### config.mk
export PLATFORM = ihp-sg13g2
export DESIGN_NAME = apb4_plic_claimer
export DESIGN_NICKNAME = d
export VERILOG_FILES = /design/src/rtl/apb4_plic_claimer.sv
export SDC_FILE = /design/constraint.sdc
export NUM_CORES = 1
export LEC_CHECK = 0
export BUFFER_PORTS_ARGS = -buffer_cell sg13g2_buf_2
export CAP_MARGIN = 5
export CORE_ASPECT_RATIO = 1.2
export CORE_MARGIN = 30
export CORE_UTILIZATION = 38
export CTS_CLUSTER_SIZE = 4
export DETAILED_ROUTE_END_ITERATION = 8
export PLACE_DENSITY_LB_ADDON = 0.08
export SYNTH_ARGS = -nofsm -noshare
export SYNTH_HDL_FRONTEND = slang
export SYNTH_SLANG_ARGS = --single-unit
### constraint.sdc
create_clock -name pclk -period 1.1 [get_ports pclk]
set_input_delay 0.165 -clock pclk [delete_from_list [all_inputs] [get_ports pclk]]
set_output_delay 0.165 -clock pclk [all_outputs]
set_load 0.01 [all_outputs]
### src/rtl/apb4_plic_claimer.sv
// APB4 initiator that claims PLIC interrupts for one hart context, hands the ID to the core and writes it back on completion.
// Optional ACCESS-phase timeout is built in when APB4_PLIC_CLAIMER_TIMEOUT_EN is defined.
module apb4_plic_claimer #(
  parameter logic [31:0] PLIC_BASE      = 32'h0000_0000,
  parameter logic [31:0] CLAIMCOMP_OFS  = 32'h24,
  parameter int unsigned ID_WIDTH       = 5,
  parameter int unsigned TIMEOUT_CYCLES = 255
) (
  input  logic                pclk,
  input  logic                presetn,
  input  logic                irq_i,
  output logic [31:0]         paddr,
  output logic [2:0]          pprot,
  output logic                psel,
  output logic                penable,
  output logic                pwrite,
  output logic [31:0]         pwdata,
  output logic [3:0]          pstrb,
  input  logic                pready,
  input  logic [31:0]         prdata,
  input  logic                pslverr,
  output logic                id_valid_o,
  output logic [ID_WIDTH-1:0] id_o,
  input  logic                id_ready_i,
  input  logic                cmpl_valid_i,
  output logic                cmpl_ready_o,
  output logic                busy_o,
  output logic                err_o,
  output logic [7:0]          spur_cnt_o
);

  localparam logic [31:0] CLAIM_ADDR = PLIC_BASE + CLAIMCOMP_OFS;
  localparam int unsigned SPUR_W     = 8;

  typedef enum logic [2:0] {
    IDLE       = 3'd0,
    CLM_SETUP  = 3'd1,
    CLM_ACCESS = 3'd2,
    DELIVER    = 3'd3,
    WAIT_CMPL  = 3'd4,
    CMP_SETUP  = 3'd5,
    CMP_ACCESS = 3'd6
  } state_e;

  state_e              state_q, state_d;
  logic [ID_WIDTH-1:0] id_q, id_d;
  logic [SPUR_W-1:0]   spur_q, spur_d;
  logic [31:0]         paddr_q, paddr_d;
  logic [31:0]         pwdata_q, pwdata_d;
  logic [3:0]          pstrb_q, pstrb_d;
  logic                psel_q, psel_d;
  logic                penable_q, penable_d;
  logic                pwrite_q, pwrite_d;
  logic                id_valid_q, id_valid_d;
  logic                cmpl_ready_q, cmpl_ready_d;
  logic                busy_q, busy_d;
  logic                err_q, err_d;
  logic                timeout_c;
  logic                in_access_c;
  logic                unused_c;

  assign in_access_c = (state_q == CLM_ACCESS) || (state_q == CMP_ACCESS);
  assign unused_c    = ^{prdata[31:ID_WIDTH], 32'(TIMEOUT_CYCLES)};

`ifdef APB4_PLIC_CLAIMER_TIMEOUT_EN
  localparam int unsigned TO_W = ($clog2(TIMEOUT_CYCLES + 1) > 8) ? $clog2(TIMEOUT_CYCLES + 1) : 8;

  logic [TO_W-1:0] to_cnt_q, to_cnt_d;

  // Counts stalled ACCESS cycles; reads as zero on the first cycle of each ACCESS phase.
  always_comb begin
    to_cnt_d = '0;
    if (in_access_c && !pready) to_cnt_d = to_cnt_q + TO_W'(1);
  end

  assign timeout_c = in_access_c && !pready && (to_cnt_q == TO_W'(TIMEOUT_CYCLES - 1));

  always_ff @(posedge pclk or negedge presetn) begin
    if (!presetn) to_cnt_q <= '0;
    else          to_cnt_q <= to_cnt_d;
  end
`else
  assign timeout_c = 1'b0;
`endif

  // Next state plus the registered-output values that the next state implies.
  always_comb begin
    state_d      = state_q;
    id_d         = id_q;
    spur_d       = spur_q;
    paddr_d      = paddr_q;
    err_d        = 1'b0;
    psel_d       = 1'b0;
    penable_d    = 1'b0;
    pwrite_d     = 1'b0;
    pwdata_d     = '0;
    pstrb_d      = 4'h0;
    id_valid_d   = 1'b0;
    cmpl_ready_d = 1'b0;
    busy_d       = 1'b0;

    case (state_q)
      IDLE:       if (irq_i) state_d = CLM_SETUP;
      CLM_SETUP:  state_d = CLM_ACCESS;
      CLM_ACCESS: begin
        if (pready) begin
          if (pslverr) begin
            err_d   = 1'b1;
            state_d = IDLE;
          end else begin
            id_d = prdata[ID_WIDTH-1:0];
            if (prdata[ID_WIDTH-1:0] == '0) begin
              if (spur_q != '1) spur_d = spur_q + SPUR_W'(1);
              state_d = IDLE;
            end else begin
              state_d = DELIVER;
            end
          end
        end else if (timeout_c) begin
          err_d   = 1'b1;
          state_d = IDLE;
        end
      end
      DELIVER:    if (id_ready_i) state_d = WAIT_CMPL;
      WAIT_CMPL:  if (cmpl_valid_i) state_d = CMP_SETUP;
      CMP_SETUP:  state_d = CMP_ACCESS;
      CMP_ACCESS: begin
        if (pready) begin
          err_d   = pslverr;
          state_d = IDLE;
        end else if (timeout_c) begin
          err_d   = 1'b1;
          state_d = IDLE;
        end
      end
      default:    state_d = IDLE;
    endcase

    // Address is loaded at each SETUP and then simply held.
    if (state_d == CLM_SETUP || state_d == CMP_SETUP) paddr_d = CLAIM_ADDR;

    psel_d       = state_d inside {CLM_SETUP, CLM_ACCESS, CMP_SETUP, CMP_ACCESS};
    penable_d    = state_d inside {CLM_ACCESS, CMP_ACCESS};
    pwrite_d     = state_d inside {CMP_SETUP, CMP_ACCESS};
    pwdata_d     = pwrite_d ? 32'(id_d) : 32'h0;
    pstrb_d      = pwrite_d ? 4'hF : 4'h0;
    id_valid_d   = (state_d == DELIVER);
    cmpl_ready_d = (state_d == WAIT_CMPL);
    busy_d       = (state_d != IDLE);
  end

  always_ff @(posedge pclk or negedge presetn) begin
    if (!presetn) begin
      state_q      <= IDLE;
      id_q         <= '0;
      spur_q       <= '0;
      paddr_q      <= '0;
      pwdata_q     <= '0;
      pstrb_q      <= 4'h0;
      psel_q       <= 1'b0;
      penable_q    <= 1'b0;
      pwrite_q     <= 1'b0;
      id_valid_q   <= 1'b0;
      cmpl_ready_q <= 1'b0;
      busy_q       <= 1'b0;
      err_q        <= 1'b0;
    end else begin
      state_q      <= state_d;
      id_q         <= id_d;
      spur_q       <= spur_d;
      paddr_q      <= paddr_d;
      pwdata_q     <= pwdata_d;
      pstrb_q      <= pstrb_d;
      psel_q       <= psel_d;
      penable_q    <= penable_d;
      pwrite_q     <= pwrite_d;
      id_valid_q   <= id_valid_d;
      cmpl_ready_q <= cmpl_ready_d;
      busy_q       <= busy_d;
      err_q        <= err_d;
    end
  end

  assign paddr        = paddr_q;
  assign pprot        = 3'b000;
  assign psel         = psel_q;
  assign penable      = penable_q;
  assign pwrite       = pwrite_q;
  assign pwdata       = pwdata_q;
  assign pstrb        = pstrb_q;
  assign id_valid_o   = id_valid_q;
  assign id_o         = id_q;
  assign cmpl_ready_o = cmpl_ready_q;
  assign busy_o       = busy_q;
  assign err_o        = err_q;
  assign spur_cnt_o   = spur_q;

endmodule

# Word-level counts from Yosys, hierarchy flattened

Cells that the tools add are included.

Flip-flop bits (word level): 33
Bits in latches: 0
RAM bits: 0
ROM bits: 0
Bits of input ports: 39
Output and inout port bits: 91
Logic and storage cells: 53
Memories kept: 0

$add $sub $neg: 1
$mul: 0
Divide/modulo/power cells: 0
Magnitude comparators: 0
Equality and inequality tests: 13
Shift-type cells: 0
Multiplexer cells: 17
Bitwise logic cells: 1
Reductions and logical operators: 8

Operator list:

| kind                                                                   | number |
|---|---|
| 3-bit case mux with 7 select lines                                     | 1 |
| 5-bit two-way mux                                                      | 4 |
| 3-bit equality test (second input constant)                            | 6 |
| 3-bit two-way mux                                                      | 5 |
| 3-bit by 2-bit equality test with 1-bit output (second input constant) | 4 |
| 8-bit by 1-bit adder with 8-bit output (second input constant)         | 1 |
| 8-bit != test (second input constant)                                  | 1 |
| 3-bit by 1-bit equality test with 1-bit output (second input constant) | 2 |
| 5-bit zero test                                                        | 1 |
| 5-bit AND reduction                                                    | 1 |
| 2-bit two-way mux                                                      | 2 |
| 4-bit two-way mux                                                      | 1 |
| 2-bit nonzero test                                                     | 2 |
| 4-bit nonzero test                                                     | 1 |
| 3-bit zero test                                                        | 1 |
| 1-bit two-way mux                                                      | 3 |
| 3-bit nonzero test                                                     | 1 |
| 1-bit case mux with 2 select lines                                     | 1 |
| 1-bit logical OR                                                       | 1 |
| 1-bit NOT                                                              | 1 |

# Longest topological paths before layout

Gate-level depths: netlist of run 1.

Word-level depth: 8
Depth in mapped cells: 7
Depth with buffers taken out: 5

# Worst setup path after synthesis of run 1

No wires, ideal clock.

Kind: input -> register
Start point: input prdata[2]
End point: register busy_q, in the netlist busy_o
Setup time: 121 ps
Data arrival time: 929 ps
Required time: 979 ps
Path slack: 49 ps
Stages: 6
Path buffers: 1
Cell sequence: or2_1 or4_1 buf_4 a221oi_1 inv_2 or3_1

Cells in the longest elaborated chain, start to end: 6

Ends and longest elaborated chain:

| what                               | line | source |
|---|---|---|
| from (decl)                        | 20   | `input logic [31:0] prdata,` |
| 5-bit zero test                    | 112  | `if (prdata[ID_WIDTH-1:0] == '0) begin` |
| 2-bit two-way mux                  | 112  |  |
| 2-bit two-way mux                  | 107  | `if (pslverr) begin` |
| 3-bit two-way mux                  | 106  | `if (pready) begin` |
| 3-bit case mux with 7 select lines | 102  | `case (state_q)` |
| net state_d[0]                     | 45   | `state_e state_q, state_d;` |
| 3-bit nonzero test                 | 149  | `busy_d = (state_d != IDLE);` |
| net busy_d                         | 56   | `logic busy_q, busy_d;` |
| to (signal assigned)               | 179  | `busy_q <= busy_d;` |
| to (decl)                          | 56   |  |

The timed path passes the listed nets, and every way through them passes these cells.
A chain may end at the register's enable or synchronous reset.

# Worst setup path in the final report of run 1

Start point: register state_q[0]
End point: register spur_q[6], in the netlist spur_cnt_o[6]

Cells in the longest elaborated chain, start to end: 2

Ends and longest elaborated chain:

| what                                           | line | source |
|---|---|---|
| from (decl)                                    | 45   |  |
| from (signal assigned)                         | 168  | `state_q <= state_d;` |
| 3-bit by 2-bit equality test with 1-bit output | 102  |  |
| 5-bit AND reduction (no source line)           | -    |  |
| to (signal assigned)                           | 170  | `spur_q <= spur_d;` |
| to (decl)                                      | 47   | `logic [SPUR_W-1:0] spur_q, spur_d;` |

No other way between the ends.

==> results.json, run 1 <==
{
  "status": "finished clean",
  "max_freq_mhz": 950,
  "path_max_fanout": 8,
  "core_region_area_mm2": 0.00701,
  "grt.overflow.total": 0,
  "fillers": 426,
  "antenna_cells": 0,
  "yosys-top-cells-area": "dfrbpq_1, buf_1, mux2_1",
  "drv_fanout": 0,
  "synth.ff_latch_count": 29,
  "globalplace.congestion": 0.571,
  "totalNegativeSetupSlack_ns": 0,
  "power_mw": 3.32,
  "fin_nets": 280,
  "cp_data_required_time_ns": 1.20,
  "synth_top_area_frac": 0.518,
  "cts_tree": "built",
  "wl_metal4_um": 4,
  "drt_first_pass_iters": 4,
  "dieArea_mm2": 0.0211,
  "std_cell_rows": 24,
  "hold_depth": 2,
  "hold_end": "err_o",
  "yosys_warnings": 1,
  "wl_metal2_um": 3990,
  "cp.arrival_ns": 1.15,
  "cts.sinks": 29,
  "setup_violations": 0,
  "grt_max_degree": 9,
  "fin_area_mm2": 0.00338,
  "cp-end-kind": "flip-flop",
  "startpoint_type": "flip-flop",
  "p_leak_nw": 240,
  "routed_wl_um": 7180,
  "rr_endpoint": "spur_cnt_o[6]",
  "die_w_um": 138,
  "swShare": 0.238,
  "nWellTaps": 0,
  "area_growth_pct": 23.0,
  "track_usage": 0.0466,
  "insertion_delay_ns": 0.21,
  "max-vdd-ir-drop_mv": 10.7,
  "period_minus_slack_ns": 1.05,
  "avgViaCountPerCell": 4.33,
  "maxSlewHeadroom": 0.894,
  "detail_route.wl_per_cell_um": 29.7,
  "worstHoldStart": "pslverr",
  "placed_cells": 226,
  "whs_ns": 0.117,
  "clk_path_buf_depth": 2,
  "place_hpwl_um": 6210,
  "fin_util": 0.482,
  "cts.htree.levels": 3,
  "combPwrFrac": 0.265,
  "p_per_area_mw_per_mm2": 983,
  "synth_area_mm2": 0.00275,
  "tightest_slew_ns": 0.265,
  "reg2reg_setup_slack_ns": 0.05,
  "period_share": 0.957,
  "cts-root-buf": "buf_4",
  "min_path_type": "primary input to flip-flop",
  "via_count": 1049,
  "avgSynthCellArea_um2": 15.9,
  "critPathKind": "flip-flop to flip-flop",
  "dpl_cell_area_mm2": 0.00319,
  "drtAntennaViolNets": 0,
  "ys_seq_area_frac": 0.518,
  "skew_ns": 0.00413,
  "yosysUniqueCellTypes": 30,
  "yosys.area.top_type": "dfrbpq_1",
  "grt_pass1_vias": 1223,
  "internal_power_mw": 2.53,
  "r2r-start": "state_q[0]",
  "metal3WireLength_um": 3190,
  "worst_slack_ns": 0.0475,
  "clkTransAtPathRegs_ns": 0.04,
  "antenna_found_initial": 0,
  "drive_gt1_frac": 0.248,
  "final_common_cell": "tielo",
  "max-cap-violations": 0,
  "fin_cells": 242,
  "dp_worst_setup_slack_ns": -0.0832,
  "netlist_instances": 173,
  "p_clk_frac": 0.167,
  "initial_core_util": 0.392,
  "power_frac_seq": 0.569,
  "p_switching_mw": 0.790,
  "worst_r2r_path_depth": 5,
  "grt_pass1_wl_um": 9990,
  "timing_max_transition_violations_final": 0,
  "io_buffers": 42,
  "chipHeight_um": 153,
  "remaining_drc_errors": 0,
  "cts_made_buffers": 9,
  "multi_input_area_um2": 748,
  "finalHoldViolations": 0,
  "num_io_pins": 130,
  "drt_iter0_drc": 46,
  "final_cell_mix": "tielo, buf_2, dfrbpq_1, buf_1, buf_4",
  "regArea_mm2": 0.00142
}
==> synth_stat cells <==
cell type	number
buf_2	1
inv_2	1
nor2b_1	6
nor4_1	6
and3_1	2
mux2_1	5
nor2_1	3
buf_4	3
a21o_1	2
nand4_1	1
nand2_1	5
or2_1	4
or3_1	1
inv_1	7
o21ai_1	5
mux2_2	2
xnor2_1	2
dfrbpq_1	29
nor2b_2	1
a22oi_1	3
and2_1	3
tielo	1
nor4_2	1
nand2b_1	2
buf_1	65
nand3_1	3
nor3_1	3
xor2_1	4
a221oi_1	1
or4_1	1
==> worst max-delay path, cell delays in order, from the launching register on <==
cell	delay, ns
dfrbpq_1	0.23
nor2b_2	0.11
nand3_1	0.11
buf_4	0.11
nor4_2	0.18
mux2_1	0.20
==> cells by family (layout without fill, tap and decap cells) <==
group / count (synthesis) / count (layout) / share of synthesized area
buffers and inverters: 77 / 87 / 0.208
AND/OR/NAND/NOR: 42 / 42 / 0.150
flip-flops: 29 / 29 / 0.518
AO/OA/AOI/OAI: 11 / 11 / 0.0429
multiplexers: 7 / 7 / 0.0476
XOR/XNOR: 6 / 6 / 0.0317
other: 1 / 60 / 0.00264
==> layer usage <==
metal / part of all wire / GRT usage
Metal5: 0 / 0
Metal4: 0.00056 / 0
Metal3: 0.44 / 0.0763
Metal2: 0.55 / 0.114
==> registers in the layout, indices dropped and copies added, names as in the netlist <==
signal	count
penable	1
paddr	1
pstrb	1
pwdata	5
spur_cnt_o	8
busy_o	1
err_o	1
id_valid_o	1
psel	1
cmpl_ready_o	1
state_q	3
id_o	5
==> power groups by stage <==
stage	clock network [mW]	logic, mW	registers [mW]
floorplan	0	0.477	1.95
finish	0.554	0.879	1.89
global route	0.624	0.983	1.91
global placement	0	0.851	1.90
CTS	0.579	0.868	1.89
detailed placement	0	0.863	1.91
==> how the worst max path moves through the flow <==
stage               start             to  slack (ns)  cells past startpoint
3_3_place_gp    prdata[2]  spur_cnt_o[6]       -0.06                      6
6_report       state_q[0]  spur_cnt_o[6]        0.05                      5
2_1_floorplan   prdata[2]         busy_o        0.05                      6
4_1_cts        state_q[0]  spur_cnt_o[6]       0.007                      5
3_5_place_dp    prdata[2]  spur_cnt_o[6]       -0.08                      6
5_1_grt        state_q[0]  spur_cnt_o[6]     -0.0008                      5
==> what timing repair did <==
| action | CTS | global route |
|---|---|---|
| hold buffers | 0 | 0 |
| setup endpoints to repair | 0 | 8 |
| setup buffers | 0 | 4 |
| resized for setup | 0 | 0 |
==> layout make-up <==
type                       instances  share of cell area
sequential                        29               0.421
multi-input combinational         66               0.221
timing repair buffer              67               0.172
tie                               60               0.129
clock buffer                       9              0.0387
inverter                           8              0.0134
clock inverter                     3             0.00484
(Power assumes the default switching activity.)
==> run 2: changes to the inputs <==
CTS_CLUSTER_DIAMETER = 100   (was not set)
RECOVER_POWER = 100   (was not set)
==> run 2 against run 1 <==
  * Fmax stayed put
  * Sequential cell count unchanged
  * Sequential power hardly changed
  * Critical path depth did not move
  * Sequential share of layout area barely moved
  * Routed wire length hardly changed
  * Worst setup slack stayed put
  * Worst hold slack unchanged
  * Highest routed layer unchanged
==> results.json, run 2 (synthesis gave the netlist of run 1 again) <==
{
  "status": "finished clean",
  "path_max_fanout": 8,
  "cp.arrival_ns": 1.15,
  "area_growth_pct": 22.9,
  "grt_pass1_wl_um": 9990,
  "io_buffers": 42,
  "p_switching_mw": 0.790,
  "drtAntennaViolNets": 0,
  "track_usage": 0.0466,
  "clkTransAtPathRegs_ns": 0.04,
  "combPwrFrac": 0.264,
  "worst_slack_ns": 0.0475,
  "power_frac_seq": 0.569,
  "min_path_type": "primary input to flip-flop",
  "max-vdd-ir-drop_mv": 10.6,
  "routed_wl_um": 7180,
  "fin_cells": 242,
  "avgViaCountPerCell": 4.33,
  "remaining_drc_errors": 0,
  "cts_tree": "built",
  "internal_power_mw": 2.53,
  "grt_max_degree": 9,
  "cp-end-kind": "flip-flop",
  "max-cap-violations": 0,
  "cts.htree.levels": 3,
  "dp_worst_setup_slack_ns": -0.0832,
  "period_share": 0.957,
  "nWellTaps": 0,
  "place_hpwl_um": 6210,
  "cts-root-buf": "buf_4",
  "maxSlewHeadroom": 0.894,
  "max_freq_mhz": 950,
  "grt.overflow.total": 0,
  "clk_path_buf_depth": 2,
  "chipHeight_um": 153,
  "drive_gt1_frac": 0.240,
  "period_minus_slack_ns": 1.05,
  "critPathKind": "flip-flop to flip-flop",
  "largest_reg_flops": 8,
  "num_io_pins": 130,
  "finalHoldViolations": 0,
  "initial_core_util": 0.392,
  "antenna_cells": 0,
  "tightest_slew_ns": 0.265,
  "die_w_um": 138,
  "drv_fanout": 0,
  "setup_violations": 0,
  "startpoint_type": "flip-flop",
  "timing_max_transition_violations_final": 0,
  "cts_made_buffers": 9,
  "final_common_cell": "tielo",
  "skew_ns": 0.00413,
  "drt_iter0_drc": 46,
  "core_region_area_mm2": 0.00701,
  "globalplace.congestion": 0.571,
  "p_leak_nw": 240,
  "fin_nets": 280,
  "cp_data_required_time_ns": 1.20,
  "final_cell_mix": "tielo, buf_2, dfrbpq_1, buf_1, buf_4",
  "hold_buffers": 0,
  "dieArea_mm2": 0.0211,
  "ctsResizeCount": 0,
  "drt_first_pass_iters": 4,
  "antenna_found_initial": 0,
  "swShare": 0.238,
  "placed_cells": 226,
  "totalNegativeSetupSlack_ns": 0,
  "cts.sinks": 29,
  "p_per_area_mw_per_mm2": 983,
  "p_clk_frac": 0.167,
  "via_count": 1049,
  "insertion_delay_ns": 0.21,
  "detail_route.wl_per_cell_um": 29.7,
  "std_cell_rows": 24,
  "grt_pass1_vias": 1223
}
run 2: cell type report:
cell class | instances | area, µm²
fill | 425 | 3640
sequential | 29 | 1420
multi-input combinational | 66 | 748
timing repair buffer | 67 | 577
tie | 60 | 435
clock buffer | 9 | 131
inverter | 8 | 45.4
clock inverter | 3 | 16.3
run 2: path summary, 6_finish.rpt:
path | cells past startpoint | startpoint | slack, ns | end
min | 2 | pslverr | 0.12 | err_o
max in group asynchronous | 2 | presetn | 0.56 | spur_cnt_o[7]
min reg2reg | 1 | spur_cnt_o[5] | 0.29 | spur_cnt_o[5]
max | 5 | state_q[0] | 0.05 | spur_cnt_o[6]
max reg2reg | 5 | state_q[0] | 0.05 | spur_cnt_o[6]
min in group asynchronous | 1 | presetn | 0.24 | id_o[3]
run 2: power groups by stage:
stage / registers [mW] / clock network, mW / logic, mW
detailed placement: 1.91 / 0 / 0.863
finish: 1.89 / 0.554 / 0.875
floorplan: 1.95 / 0 / 0.477
CTS: 1.89 / 0.579 / 0.868
global route: 1.91 / 0.624 / 0.980
global placement: 1.90 / 0 / 0.851
run 2: metal layers:
layer / vias up / track usage / routed length [µm]
Metal1: 606 / - / -
Metal4: 0 / 0 / 4
Metal3: 4 / 0.0763 / 3190
Metal5: - / 0 / 0
Metal2: 439 / 0.114 / 3980
run 2: critical path, cell delays in order, from the launching register on:
cell and delay, ns:
dfrbpq_1 0.23, nor2b_2 0.11, nand3_1 0.11, buf_4 0.11, nor4_2 0.18, mux2_1 0.20
run 2: repair_timing:
| item | 4_1_cts | 5_1_grt |
|---|---|---|
| hold endpoints to repair | 0 | 0 |
| setup endpoints to repair | 0 | 8 |
| setup buffers | 0 | 4 |
run 2: stage by stage:
stage | hold slack [ns] | utilization | area (µm²) | power [mW]
final | 0.117 | 0.481 | 3370 | 3.32
after global placement | 0.278 | 0.455 | 3190 | 2.75
after CTS | 0.101 | 0.476 | 3340 | 3.34
after floorplan | 0.255 | - | 3170 | 2.42
after global routing | 0.0952 | 0.481 | 3370 | 3.51
after detailed placement | 0.281 | 0.455 | 3190 | 2.77
==> run 3: changes to the inputs <==
--- a/config.mk
+++ b/config.mk
@@ -9,5 +9,7 @@
 export CAP_MARGIN = 5
+export CELL_PAD_IN_SITES_DETAIL_PLACEMENT = 0
+export CELL_PAD_IN_SITES_GLOBAL_PLACEMENT = 1
 export CORE_ASPECT_RATIO = 1.2
 export CORE_MARGIN = 30
-export CORE_UTILIZATION = 38
+export CORE_UTILIZATION = 30
 export CTS_CLUSTER_DIAMETER = 100
@@ -15,2 +17,3 @@
 export DETAILED_ROUTE_END_ITERATION = 8
+export GPL_ROUTABILITY_DRIVEN = 0
 export PLACE_DENSITY_LB_ADDON = 0.08
--- a/constraint.sdc
+++ b/constraint.sdc
@@ -3,2 +3,2 @@
 set_output_delay 0.165 -clock pclk [all_outputs]
-set_load 0.01 [all_outputs]
+set_load 0.005 [all_outputs]
==> run 3 against run 2 <==
  * Sequential cell count did not move
  * First-iteration DRC count is 8.7% lower
  * Critical path depth did not move
  * Routed wire length rose by 2.1%
  * Sequential power hardly changed
  * Die area up 15%
  * Non-clock buffer count is 2 higher
  * Power is 3.3% lower
  * Critical path type unchanged
==> results.json, run 3 (synthesis gave the netlist of run 1 again) <==
{
  "insertion_delay_ns": 0.22,
  "cpPeakStageDelay_ns": 0.21,
  "setup_violations": 0,
  "path_delay_family": "simple AND/OR/NAND/NOR gates",
  "period_minus_slack_ns": 1.03,
  "core_region_area_mm2": 0.00887,
  "chipHeight_um": 165,
  "fillers": 618,
  "remaining_drc_errors": 0,
  "place_hpwl_um": 6380,
  "min_path_type": "primary input to flip-flop",
  "finalHoldViolations": 0,
  "grt_use_metal2": 0.111,
  "dpl_cell_area_mm2": 0.00322,
  "period_share": 0.933,
  "path_max_fanout": 5,
  "cts-root-buf": "buf_4",
  "std_cell_rows": 27,
  "nWellTaps": 0,
  "clk_path_buf_depth": 2,
  "max-vdd-ir-drop_mv": 4.91,
  "max-cap-violations": 0,
  "grt-busiest-layer": "Metal2",
  "crit_path_top_delay_cell": "mux2_2",
  "routed_wl_um": 7330,
  "drtAntennaViolNets": 0,
  "antenna_cells": 0,
  "cts_tree": "built",
  "track_usage": 0.0418,
  "p_leak_nw": 346,
  "cp.arrival_ns": 1.13,
  "drt_first_pass_iters": 4,
  "tightest_slew_ns": 0.246,
  "grt.overflow.total": 0,
  "largest_reg_flops": 8,
  "grt_pass1_wl_um": 10000,
  "num_io_pins": 130,
  "swShare": 0.227,
  "cts.sinks": 29,
  "dieArea_mm2": 0.0243,
  "fin_area_mm2": 0.00335,
  "status": "finished clean",
  "area_growth_pct": 22.1,
  "critPathKind": "flip-flop to flip-flop",
  "crit_buf_inv": 1,
  "gr-usage-metal4": 0,
  "io_buffers": 42,
  "p_per_area_mw_per_mm2": 957,
  "max_freq_mhz": 975,
  "cts.htree.levels": 3,
  "power_frac_seq": 0.587,
  "combPwrFrac": 0.238,
  "drt_iter0_drc": 42,
  "reg2reg_setup_slack_ns": 0.07,
  "use_metal3": 0.0619,
  "clkTransAtPathRegs_ns": 0.04,
  "die_w_um": 147,
  "startpoint_type": "flip-flop",
  "internal_power_mw": 2.48,
  "timing_max_transition_violations_final": 0,
  "cp_data_required_time_ns": 1.20,
  "antenna_found_initial": 0,
  "cts_made_buffers": 9,
  "p_clk_frac": 0.175,
  "grt_max_degree": 9,
  "initial_core_util": 0.310,
  "whs_ns": 0.115,
  "detail_route.wl_per_cell_um": 30.0,
  "fin_nets": 282,
  "final_cell_mix": "tielo, buf_1, dfrbpq_1, buf_2, buf_4",
  "crit_chain": "nor2b_2, and3_1, buf_1, mux2_2, nor2b_1",
  "cp-end-kind": "flip-flop",
  "avgViaCountPerCell": 4.47,
  "final_common_cell": "tielo",
  "skew_ns": 0.00395,
  "maxSlewHeadroom": 0.902,
  "grt_pass1_vias": 1224,
  "via_count": 1090,
  "p_switching_mw": 0.727,
  "drive_gt1_frac": 0.131,
  "drv_fanout": 0
}
-- run 3: stage by stage --
stage	TNS (ns)	power, mW	worst slack (ns)	util	cells
after floorplan	0	2.35	0.0494	-	232
after global placement	-0.209	2.72	-0.0666	0.363	228
after detailed placement	-0.256	2.73	-0.0899	0.363	228
after CTS	0	3.30	0.0150	0.380	240
after global routing	-0.0335	3.40	-0.0117	0.378	244
final	0	3.21	0.0738	0.378	244
-- run 3: worst paths after layout --
path / endpoint / depth (start not counted) / start
setup reg to reg: pwdata[2] / 5 / state_q[1]
min in group asynchronous: cmpl_ready_o / 1 / presetn
hold / removal: err_o / 2 / pslverr
hold reg to reg: spur_cnt_o[3] / 1 / spur_cnt_o[3]
setup / recovery: pwdata[2] / 5 / state_q[1]
max in group asynchronous: busy_o / 2 / presetn
-- run 3: worst register-to-register path: cells and delay by family, from the launching register on --
kind	cells	stage delay, ns
AND/OR/NAND/NOR	3	0.37
buffers and inverters	1	0.14
multiplexers	1	0.21
flip-flops	1	0.18
-- run 3: power by group through the flow --
stage / registers, mW / logic, mW / clock network (mW)
2_1_floorplan: 1.91 / 0.448 / 0
5_1_grt: 1.90 / 0.871 / 0.628
3_5_place_dp: 1.90 / 0.828 / 0
4_1_cts: 1.89 / 0.831 / 0.583
3_3_place_gp: 1.90 / 0.824 / 0
6_report: 1.88 / 0.764 / 0.561
-- run 3: cell type report --
class / instances / area [µm²] / area share
clock buffer: 9 / 131 / 0.0390
clock inverter: 3 / 16.3 / 0.00487
inverter: 8 / 45.4 / 0.0135
multi-input combinational: 66 / 764 / 0.228
sequential: 29 / 1420 / 0.424
tie: 60 / 435 / 0.130
timing repair buffer: 69 / 537 / 0.160
-- run 3: timing repair --
| action | in CTS | in global routing |
|---|---|---|
| gates resized for setup | 0 | 5 |
| hold buffers | 0 | 0 |
| setup buffers | 0 | 4 |
| endpoints found under the setup margin | 0 | 11 |
-- run 3: routing by layer --
metal | vias to the layer above | routed length (µm)
Metal4 | 0 | 14
Metal5 | - | 0
Metal1 | 611 | -
Metal3 | 2 | 3000
Metal2 | 477 | 4320
